File: src/rtl/rbi_mem_l2_mmio.sv
// -----------------------------------------------------------------------------
// rbi_mem_l2_mmio
//   L2 ring-bus stop that bridges MMIO load/store requests onto a 64-bit MMIO
//   port. It sits as one register stage on the ring. MMIO requests addressed
//   to 0x0000_Fxxx_xxxx are pulled off the ring (the slot leaves empty). One
//   MMIO transaction runs at a time. The response is re-injected into the
//   next empty ring slot. All other slots pass through with one cycle of
//   latency.
//
// Configuration macro: RBI_MMIO_EXC_EN
//   defined   : mmioOK==FAULT produces response 8'h63 with data = mmioExcIn
//   undefined : FAULT behaves as OK, response 8'h60/8'h61 with data 0,
//               and mmioExcIn is ignored
//
// Ports
//   clock        rising-edge clock
//   reset        asynchronous reset, active low
//   memAddrIn    [47:0]   ring slot address in
//   memDataIn    [127:0]  ring slot data in
//   memOpmIn     [15:0]   ring opcode in ([7:0]==0 means an empty slot)
//   memSeqIn     [15:0]   ring sequence tag in
//   memAddrOut / memDataOut / memOpmOut / memSeqOut
//                         registered ring slot out
//   unitNodeId   [7:0]    node id of this stop, placed in response opm[15:8]
//   mmioAddr     [31:0]   MMIO address
//   mmioOpm      [4:0]    [4:3] 01=load 10=store, [2:0] size; 0 = idle
//   mmioOutData  [63:0]   store data
//   mmioInData   [63:0]   load data returned by the fabric
//   mmioOK       [1:0]    00 READY, 01 OK, 10 HOLD, 11 FAULT
//   mmioExcIn    [63:0]   fault code from the fabric
// -----------------------------------------------------------------------------
module rbi_mem_l2_mmio (
   input  logic         clock,
   input  logic         reset,
   input  logic [47:0]  memAddrIn,
   input  logic [127:0] memDataIn,
   input  logic [15:0]  memOpmIn,
   input  logic [15:0]  memSeqIn,
   output logic [47:0]  memAddrOut,
   output logic [127:0] memDataOut,
   output logic [15:0]  memOpmOut,
   output logic [15:0]  memSeqOut,
   input  logic [7:0]   unitNodeId,
   output logic [31:0]  mmioAddr,
   output logic [4:0]   mmioOpm,
   output logic [63:0]  mmioOutData,
   input  logic [63:0]  mmioInData,
   input  logic [1:0]   mmioOK,
   input  logic [63:0]  mmioExcIn
);

   localparam logic [1:0] ST_IDLE = 2'd0;
   localparam logic [1:0] ST_REQ  = 2'd1;
   localparam logic [1:0] ST_DONE = 2'd2;
   localparam logic [1:0] ST_RESP = 2'd3;

   localparam logic [1:0] MMIO_READY = 2'b00;
   localparam logic [1:0] MMIO_OK    = 2'b01;
   localparam logic [1:0] MMIO_FAULT = 2'b11;

   localparam logic [7:0] RSP_LOAD  = 8'h60;
   localparam logic [7:0] RSP_STORE = 8'h61;
`ifdef RBI_MMIO_EXC_EN
   localparam logic [7:0] RSP_FAULT = 8'h63;
`endif

   logic [1:0]   stateReg, stateNext;
   logic [47:0]  reqAddrReg, reqAddrNext;
   logic [15:0]  reqSeqReg, reqSeqNext;
   logic         reqIsLoadReg, reqIsLoadNext;
   logic [7:0]   respCodeReg, respCodeNext;
   logic [63:0]  respDataReg, respDataNext;
   logic [31:0]  mmioAddrNext;
   logic [4:0]   mmioOpmNext;
   logic [63:0]  mmioOutDataNext;
   logic [47:0]  slotAddrNext;
   logic [127:0] slotDataNext;
   logic [15:0]  slotOpmNext;
   logic [15:0]  slotSeqNext;

   logic isLoadReq, isStoreReq, mmioHit, slotEmpty, mmioAccept;

`ifndef RBI_MMIO_EXC_EN
   // Fault codes are not reported in this build.
   logic unusedExc;
   assign unusedExc = ^mmioExcIn;
`endif

   // Request opcodes are 8'b1000_0sss (load) and 8'b1010_0sss (store).
   assign isLoadReq  = (memOpmIn[7:3] == 5'b10000);
   assign isStoreReq = (memOpmIn[7:3] == 5'b10100);
   assign mmioHit    = (isLoadReq || isStoreReq) &&
                       (memAddrIn[47:32] == 16'h0000) &&
                       (memAddrIn[31:28] == 4'hF);
   assign slotEmpty  = (memOpmIn[7:0] == 8'h00);
   assign mmioAccept = (mmioOK == MMIO_OK) || (mmioOK == MMIO_FAULT);

   always_comb begin
      stateNext       = stateReg;
      reqAddrNext     = reqAddrReg;
      reqSeqNext      = reqSeqReg;
      reqIsLoadNext   = reqIsLoadReg;
      respCodeNext    = respCodeReg;
      respDataNext    = respDataReg;
      mmioAddrNext    = mmioAddr;
      mmioOpmNext     = mmioOpm;
      mmioOutDataNext = mmioOutData;
      // By default the slot passes through unchanged.
      slotAddrNext    = memAddrIn;
      slotDataNext    = memDataIn;
      slotOpmNext     = memOpmIn;
      slotSeqNext     = memSeqIn;

      case (stateReg)
         ST_IDLE: begin
            if (mmioHit) begin
               reqAddrNext     = memAddrIn;
               reqSeqNext      = memSeqIn;
               reqIsLoadNext   = isLoadReq;
               mmioAddrNext    = memAddrIn[31:0];
               mmioOpmNext     = {(isLoadReq ? 2'b01 : 2'b10), memOpmIn[2:0]};
               mmioOutDataNext = memDataIn[63:0];
               // The request is consumed: the slot leaves this stop empty.
               slotAddrNext    = '0;
               slotDataNext    = '0;
               slotOpmNext     = '0;
               slotSeqNext     = '0;
               stateNext       = ST_REQ;
            end
         end
         ST_REQ: begin
            if (mmioAccept) begin
               respCodeNext = reqIsLoadReg ? RSP_LOAD : RSP_STORE;
               respDataNext = '0;
`ifdef RBI_MMIO_EXC_EN
               if (mmioOK == MMIO_FAULT) begin
                  respCodeNext = RSP_FAULT;
                  respDataNext = mmioExcIn;
               end else if (reqIsLoadReg) begin
                  respDataNext = mmioInData;
               end
`else
               // A fault is acknowledged like OK but returns no data.
               if (reqIsLoadReg && (mmioOK == MMIO_OK)) begin
                  respDataNext = mmioInData;
               end
`endif
               mmioOpmNext = 5'd0;
               stateNext   = ST_DONE;
            end
         end
         ST_DONE: begin
            if (mmioOK == MMIO_READY) begin
               stateNext = ST_RESP;
            end
         end
         default: begin
            // ST_RESP: wait for an empty slot. Occupied slots (including new
            // MMIO requests) keep circulating.
            if (slotEmpty) begin
               slotAddrNext = reqAddrReg;
               slotDataNext = {64'h0, respDataReg};
               slotOpmNext  = {unitNodeId, respCodeReg};
               slotSeqNext  = reqSeqReg;
               stateNext    = ST_IDLE;
            end
         end
      endcase
   end

   always_ff @(posedge clock or negedge reset) begin
      if (!reset) begin
         stateReg     <= ST_IDLE;
         reqAddrReg   <= '0;
         reqSeqReg    <= '0;
         reqIsLoadReg <= 1'b0;
         respCodeReg  <= '0;
         respDataReg  <= '0;
         mmioAddr     <= '0;
         mmioOpm      <= '0;
         mmioOutData  <= '0;
         memAddrOut   <= '0;
         memDataOut   <= '0;
         memOpmOut    <= '0;
         memSeqOut    <= '0;
      end else begin
         stateReg     <= stateNext;
         reqAddrReg   <= reqAddrNext;
         reqSeqReg    <= reqSeqNext;
         reqIsLoadReg <= reqIsLoadNext;
         respCodeReg  <= respCodeNext;
         respDataReg  <= respDataNext;
         mmioAddr     <= mmioAddrNext;
         mmioOpm      <= mmioOpmNext;
         mmioOutData  <= mmioOutDataNext;
         memAddrOut   <= slotAddrNext;
         memDataOut   <= slotDataNext;
         memOpmOut    <= slotOpmNext;
         memSeqOut    <= slotSeqNext;
      end
   end

endmodule

File: config.mk
export PLATFORM = ihp-sg13g2
export DESIGN_NAME = rbi_mem_l2_mmio
export DESIGN_NICKNAME = d
export VERILOG_FILES = /design/src/rtl/rbi_mem_l2_mmio.sv
export SDC_FILE = /design/constraint.sdc
export NUM_CORES = 1
export LEC_CHECK = 0
export ABC_AREA = 1
export BUFFER_PORTS_ARGS = -buffer_cell sg13g2_buf_2
export CAP_MARGIN = 25
export CORE_ASPECT_RATIO = 0.5
export CORE_MARGIN = 22
export CORE_UTILIZATION = 54
export DETAILED_ROUTE_END_ITERATION = 8
export GPL_ROUTABILITY_DRIVEN = 0
export PLACE_DENSITY = 0.95
export SYNTH_ARGS = -nofsm -noshare
export SYNTH_HDL_FRONTEND = slang
export SYNTH_SLANG_ARGS = --single-unit
File: constraint.sdc
create_clock -name clock -period 1.4 [get_ports clock]
set_input_delay 0.07 -clock clock [delete_from_list [all_inputs] [get_ports clock]]
set_output_delay 0.07 -clock clock [all_outputs]
set_load 0.01 [all_outputs]
==> flow_metrics.py, run 1 <==
metrics = {
    "flow_run": {
        "drv_cap": 0,
    },
    "floorplan": {
        "io_pins": 657,
        "die_area_um2": 81100,
        "die_h_um": 213,
        "tapCellCount": 0,
        "initial_core_util_pct": 54.8,
        "die_x_um": 381,
        "coreArea_um2": 56000,
        "placementRows": 44,
    },
    "synthesis": {
        "syn_nets": 1991,
        "netlist_area_um2": 30700,
        "postSynthCellCount": 1643,
        "synth-seq-area-share_pct": 65.4,
        "syn_area_per_cell_um2": 18.7,
        "ys_types": 21,
        "ys_ff_latch": 410,
        "yosys_warnings": 1,
    },
    "timing": {
        "slew_headroom_pct": 88.2,
        "worst_slack_ns": -0.153,
        "drv_fanout": 0,
        "fin_crit_ns": 1.55,
        "skew_ns": 0.00897,
        "maxSlewViolCount": 0,
        "hold_viol_final": 0,
        "fin_tns_setup_ns": -1.90,
        "fmax_mhz": 644,
        "max_slew.worst_pin.slew_ns": 0.296,
        "min_period_over_period_pct": 111,
        "setup_viol": 40,
    },
    "finish": {
        "final_common_cell": "buf_2",
        "fillers": 1691,
        "final_area_um2": 44000,
        "multiInputGateArea_um2": 7660,
        "drive_gt1_share_pct": 30.5,
        "antenna_cells": 0,
        "utilization_pct": 78.6,
        "layout.nets": 3049,
        "area_growth_syn_to_layout_pct": 43.3,
        "seq_area_um2": 20100,
        "final_cell_mix": "650 x buf_2, 408 x dfrbpq_1, 332 x nand2_1",
    },
    "clock_tree": {
        "cts_buffer_depth": 3,
        "clk_latency_ns": 0.29,
        "path_clk_slew_ns": 0.03,
        "cts_tree": "built",
        "cts-buffers-inserted": 61,
        "cts_max_level": 3,
        "root_buffer": "buf_16",
        "clkSinkCount": 410,
    },
    "route": {
        "drt_pre_antenna_iters": 5,
        "drcViolationCount": 0,
        "wl_per_cell_um": 46.1,
        "viasPerCell": 7.18,
        "detail_route.iter0.violations": 2529,
        "num_vias": 19400,
        "ant_nets": 0,
        "drt-total-wl_um": 125000,
    },
    "outcome": {
        "violations": "setup timing",
        "status": "finished, violations left",
    },
    "power": {
        "vdd_drop_max_mv": 24.1,
        "pwr_density_cell_nw_per_um2": 690,
        "p_leak_uw": 1.28,
    },
    "grt": {
        "grt_util_all_layers_pct": 18.2,
        "grt_pass1_vias": 17700,
        "antenna_found_initial": 0,
        "grt.overflow.total": 0,
        "grt_pass1_wl_um": 162000,
        "grt_max_degree": 9,
    },
    "placed_design": {
        "io_buffers": 592,
        "dpl.hpwl_um": 68100,
        "place_area_um2": 36500,
    },
    "hold_path": {
        "hp-class": "in -> reg",
    },
    "worst_setup_path": {
        "cp_data_required_time_ns": 1.55,
        "path_class": "in -> reg",
        "cp-end-kind": "flip-flop",
        "cp-start-kind": "input pin",
        "critical_path_arrival_ns": 1.70,
        "worstPathMaxFanout": 7,
    },
}
sequential cells by signal, summed over array words and instances (netlist names):
signal,cells
memOpmOut,16
reqAddrReg,17
reqIsLoadReg,1
stateReg,2
respCodeReg,2
memSeqOut,16
memAddrOut,48
mmioAddr,31
memDataOut,128
respDataReg,64
mmioOutData,64
reqSeqReg,16
mmioOpm,5
layer usage:
layer / global-route usage (%) / share of wire (%) / wire, um / vias up
Metal5: 0 / 0.25 / 309 / -
Metal4: 8.74 / 23 / 29200 / 100
Metal3: 18.2 / 29 / 35700 / 2510
Metal2: 50.4 / 48 / 59400 / 9261
Metal1: - / - / - / 7533
critical path: stages:
cell and delay, ns:
buf_2 0.10, nor2_1 0.15, nand2_1 0.15, nor2_1 0.19, nand3_1 0.26, nor2_1 0.22
buf_1 0.22, buf_1 0.23, nor2b_1 0.12
path summary, 6_finish.rpt:
check,from,to,slack [ns],depth (start not counted)
worst min register to register,respDataReg[52]$_DFFE_PN0P_,respDataReg[52]$_DFFE_PN0P_,0.29,2
worst max-delay path,memAddrIn[36],reqAddrReg[32]$_DFFE_PN0P_,-0.15,9
max in group asynchronous,reset,memAddrOut[17]$_DFF_PN0_,0.64,4
worst min-delay path,memAddrIn[24],mmioAddr[24]$_DFFE_PN0P_,0.04,3
min in group asynchronous,reset,memAddrOut[36]$_DFF_PN0_,0.24,2
worst max register to register,stateReg[1]$_DFFE_PN0P_,respDataReg[31]$_DFFE_PN0P_,-0.11,8
power breakdown:
| group | switching (uW) | total [uW] | internal (uW) |
|---|---|---|---|
| Clock | 3990 | 10900 | 6860 |
| Combinational | 1430 | 2590 | 1170 |
| Sequential | 472 | 16900 | 16500 |
| Total | 5890 | 30400 | 24500 |
kinds of logic after synthesis:
kind of cell	synth area share [%]
and+or+nand+nor	18.2
DFF	65.4
buffers and inverters	9.75
AOI/OAI and AO/OA	6.48
muxes	0.177
cell type report:
class	instances	share of cell area [%]
timing repair buffer	1120	27.6
inverter	202	2.54
sequential	410	45.6
clock buffer	66	6.80
multi-input combinational	906	17.4
synthesized netlist by cell type, drive strengths merged:
master / number / area share (%)
dfrbpq: 410 / 65
nand2: 340 / 8.1
inv: 202 / 3.6
nor2: 160 / 3.9
nand3: 129 / 3.8
buf: 125 / 6.1
a21oi: 121 / 4.4
nor2b: 74 / 2.2
o21ai: 71 / 2.1
nand2b: 7 / 0.21
mux2: 3 / 0.18
nor3: 1 / 0.053
through the flow:
stage          power, uW  instances  worst slack [ns]  hold slack, ns
3_3_place_gp       18400       2358             0.103           0.190
3_5_place_dp       18500       2362           -0.0385           0.193
2_1_floorplan      17500       1643             0.478           0.102
5_1_grt            30800       2704            -0.183          0.0194
6_report           30400       2704            -0.153          0.0384
4_1_cts            29400       2702            0.0137        0.000766
timing repair:
item / in CTS / in global routing
hold buffers: 274 / 1
pin swaps: 0 / 4
setup buffers: 0 / 1
endpoints found under the setup margin: 6 / 144
gates cloned: 0 / 0
resized for setup: 3 / 23
hold endpoints to repair: 368 / 1
Note: power is estimated with default switching activity, not from simulation.
==> inputs of run 2 (changes only) <==
--- a/config.mk
+++ b/config.mk
@@ -5,12 +5,12 @@
 export SDC_FILE = /design/constraint.sdc
 export NUM_CORES = 1
 export LEC_CHECK = 0
-export ABC_AREA = 1
 export BUFFER_PORTS_ARGS = -buffer_cell sg13g2_buf_2
 export CAP_MARGIN = 25
 export CORE_ASPECT_RATIO = 0.5
 export CORE_MARGIN = 22
 export CORE_UTILIZATION = 54
+export CTS_BUF_LIST = sg13g2_buf_8 sg13g2_buf_16
 export DETAILED_ROUTE_END_ITERATION = 8
 export GPL_ROUTABILITY_DRIVEN = 0
 export PLACE_DENSITY = 0.95
==> flow_metrics.py, run 2 <==
metrics = {
    "route": {
        "num_vias": 18200,
        "drcViolationCount": 0,
        "drt-total-wl_um": 127000,
        "wl_per_cell_um": 53.2,
        "drt_pre_antenna_iters": 5,
        "ant_nets": 0,
        "viasPerCell": 7.65,
        "detail_route.iter0.violations": 2430,
    },
    "clock_tree": {
        "cts_tree": "built",
        "root_buffer": "buf_16",
        "cts_buffer_depth": 3,
        "clkSinkCount": 410,
        "clk_latency_ns": 0.29,
        "cts-buffers-inserted": 61,
        "path_clk_slew_ns": 0.03,
        "cts_max_level": 3,
    },
    "finish": {
        "drive_gt1_share_pct": 33.8,
        "final_cell_mix": "632 x buf_2, 409 x dfrbpq_1, 278 x dlygate4sd3_1",
        "max_flop_register": "memDataOut",
        "final_cells": 2379,
        "top_regs": "memDataOut x128, mmioOutData x64, respDataReg x64",
        "area_growth_syn_to_layout_pct": 53.9,
        "final_common_cell": "buf_2",
        "layout.nets": 2723,
        "utilization_pct": 84.6,
        "largest_reg_flops": 128,
    },
    "placed_design": {
        "dpl.hpwl_um": 66800,
        "dp_cells": 2010,
        "io_buffers": 592,
    },
    "synthesis": {
        "synth_top_cell_by_area": "dfrbpq_1",
        "synth-seq-area-share_pct": 68.2,
        "ys_ff_latch": 410,
        "syn_area_per_cell_um2": 22.9,
        "ys_types": 25,
        "ys.flop_type": "dfrbpq_1",
        "syn_nets": 1632,
        "netlist_area_um2": 29500,
        "synth_common_cells": "410 x dfrbpq_1, 244 x nand2_1, 130 x mux2_1",
        "synthTopCellsByArea": "dfrbpq_1 68%, mux2_1 8.0%, nand2_1 6.0%, o21ai_1 3.7%, a21o_1 2.9%",
        "postSynthCellCount": 1284,
        "netlist.area_leader.share_pct": 68.2,
        "yosys_warnings": 1,
        "yosysMostFrequentCell": "dfrbpq_1",
    },
    "timing": {
        "slew_headroom_pct": 86.6,
        "setup_viol": 313,
        "min_period_over_period_pct": 112,
        "maxSlewViolCount": 0,
        "fmax_mhz": 640,
        "max_slew.worst_pin.slew_ns": 0.336,
        "skew_ns": 0.00786,
        "drv_fanout": 0,
        "hold_viol_final": 0,
        "rsz0062_at_grt": "yes",
        "fin_crit_ns": 1.56,
        "worst_slack_ns": -0.163,
    },
    "floorplan": {
        "placementRows": 43,
        "coreArea_um2": 53600,
        "initial_core_util_pct": 55.0,
        "die_area_um2": 78300,
        "die_x_um": 374,
        "io_pins": 657,
        "die_h_um": 209,
        "tapCellCount": 0,
    },
    "worst_setup_path": {
        "cp-start-kind": "input pin",
        "critical_path_arrival_ns": 1.70,
        "cp-end-kind": "flip-flop",
        "ff2ff_path_depth": 9,
        "path_class": "in -> reg",
        "worstPathMaxFanout": 7,
        "cp_data_required_time_ns": 1.53,
    },
    "power": {
        "vdd_drop_max_mv": 17.3,
        "pwr_density_cell_nw_per_um2": 640,
        "total_power_uw": 29000,
        "p_leak_uw": 1.12,
    },
    "grt": {
        "grt_util_all_layers_pct": 17.6,
        "grt_pass1_vias": 15800,
        "grt_pass1_wl_um": 151000,
        "antenna_found_initial": 2,
        "grt.overflow.total": 0,
        "grt_max_degree": 9,
    },
    "flow_run": {
        "drv_cap": 0,
    },
    "outcome": {
        "violations": "setup timing",
        "status": "finished, violations left",
    },
    "hold_path": {
        "min_path_cells": 3,
        "hp-class": "in -> reg",
    },
}
## run 2: cell count changes in the layout (fill, tap and decap cells not counted), moves of 67 or more
cell / delta
nor2_1: -147
and2_1: +89
nand3_1: -129
mux2_1: +127
inv_1: -191
nand2_1: -89
a21o_1: +67
nor2b_1: -72
a21oi_1: -71
## run 2: where the power goes
group | total [uW] | switching, uW | internal, uW
combinational | 1960 | 993 | 964
sequential | 16100 | 125 | 16000
clock | 10900 | 4060 | 6860
## run 2: final timing paths
kind                                             from                          end  slack, ns
setup / recovery                        memAddrIn[29]      memAddrOut[4]$_DFF_PN0_      -0.16
hold / removal                            memOpmIn[5]       memOpmOut[5]$_DFF_PN0_       0.03
setup reg to reg              stateReg[1]$_DFFE_PN0P_      memAddrOut[4]$_DFF_PN0_      -0.15
hold reg to reg            reqAddrReg[35]$_DFFE_PN0P_   reqAddrReg[35]$_DFFE_PN0P_       0.29
max in group asynchronous                       reset  mmioOutData[40]$_DFFE_PN0P_       0.56
min in group asynchronous                       reset   reqAddrReg[42]$_DFFE_PN0P_       0.18
## run 2: repair_timing
item / CTS / global route
setup buffers: 0 / 24
resized for setup: 13 / 129
hold endpoints to repair: 370 / 1
pin swaps: 3 / 81
setup endpoints to repair: 195 / 341
hold buffers: 277 / 1
## run 2: cell type report
| class | count | area [um^2] |
|---|---|---|
| fillers | 1238 | 8260 |
| flip-flops and latches | 410 | 20100 |
| inverters | 2 | 10.9 |
| repair buffers | 1152 | 14200 |
| diodes | 1 | 5.44 |
| multi-input cells | 748 | 8090 |
| clock buffers | 66 | 2990 |
## run 2: through the flow
stage	worst slack [ns]	area [um^2]	hold slack, ns	setup TNS, ns
floorplan	0.104	29500	0.102	0
global placement	-0.104	36100	0.189	-12.02
finish	-0.163	45300	0.0284	-19.94
detailed placement	-0.135	36100	0.189	-15.53
global route	-0.172	45300	0.00509	-27.48
CTS	-0.00763	43700	0.00727	-0.0263
## run 2: worst max-delay path: stages
cell and delay [ns]:
dlygate4sd3_1 0.38, buf_2 0.11, nand4_1 0.16, buf_1 0.18
nor4_2 0.26, buf_8 0.18, buf_8 0.09, buf_16 0.07
buf_16 0.07, o21ai_1 0.12
## run 2: logic make-up after synthesis
family,count (synthesis),share of synthesized area (%)
and+or+nand+nor,426,12.6
DFF,410,68.2
AOI/OAI and AO/OA,192,6.74
muxes,130,8.01
buffers and inverters,126,4.47
## run 2: metal layers
layer / track usage, % / vias to the layer above / wire [um]
Metal5: 0 / - / 258
Metal1: - / 6812 / -
Metal2: 50.5 / 9053 / 62700
Metal3: 18.0 / 2287 / 37500
Metal4: 5.82 / 56 / 26300
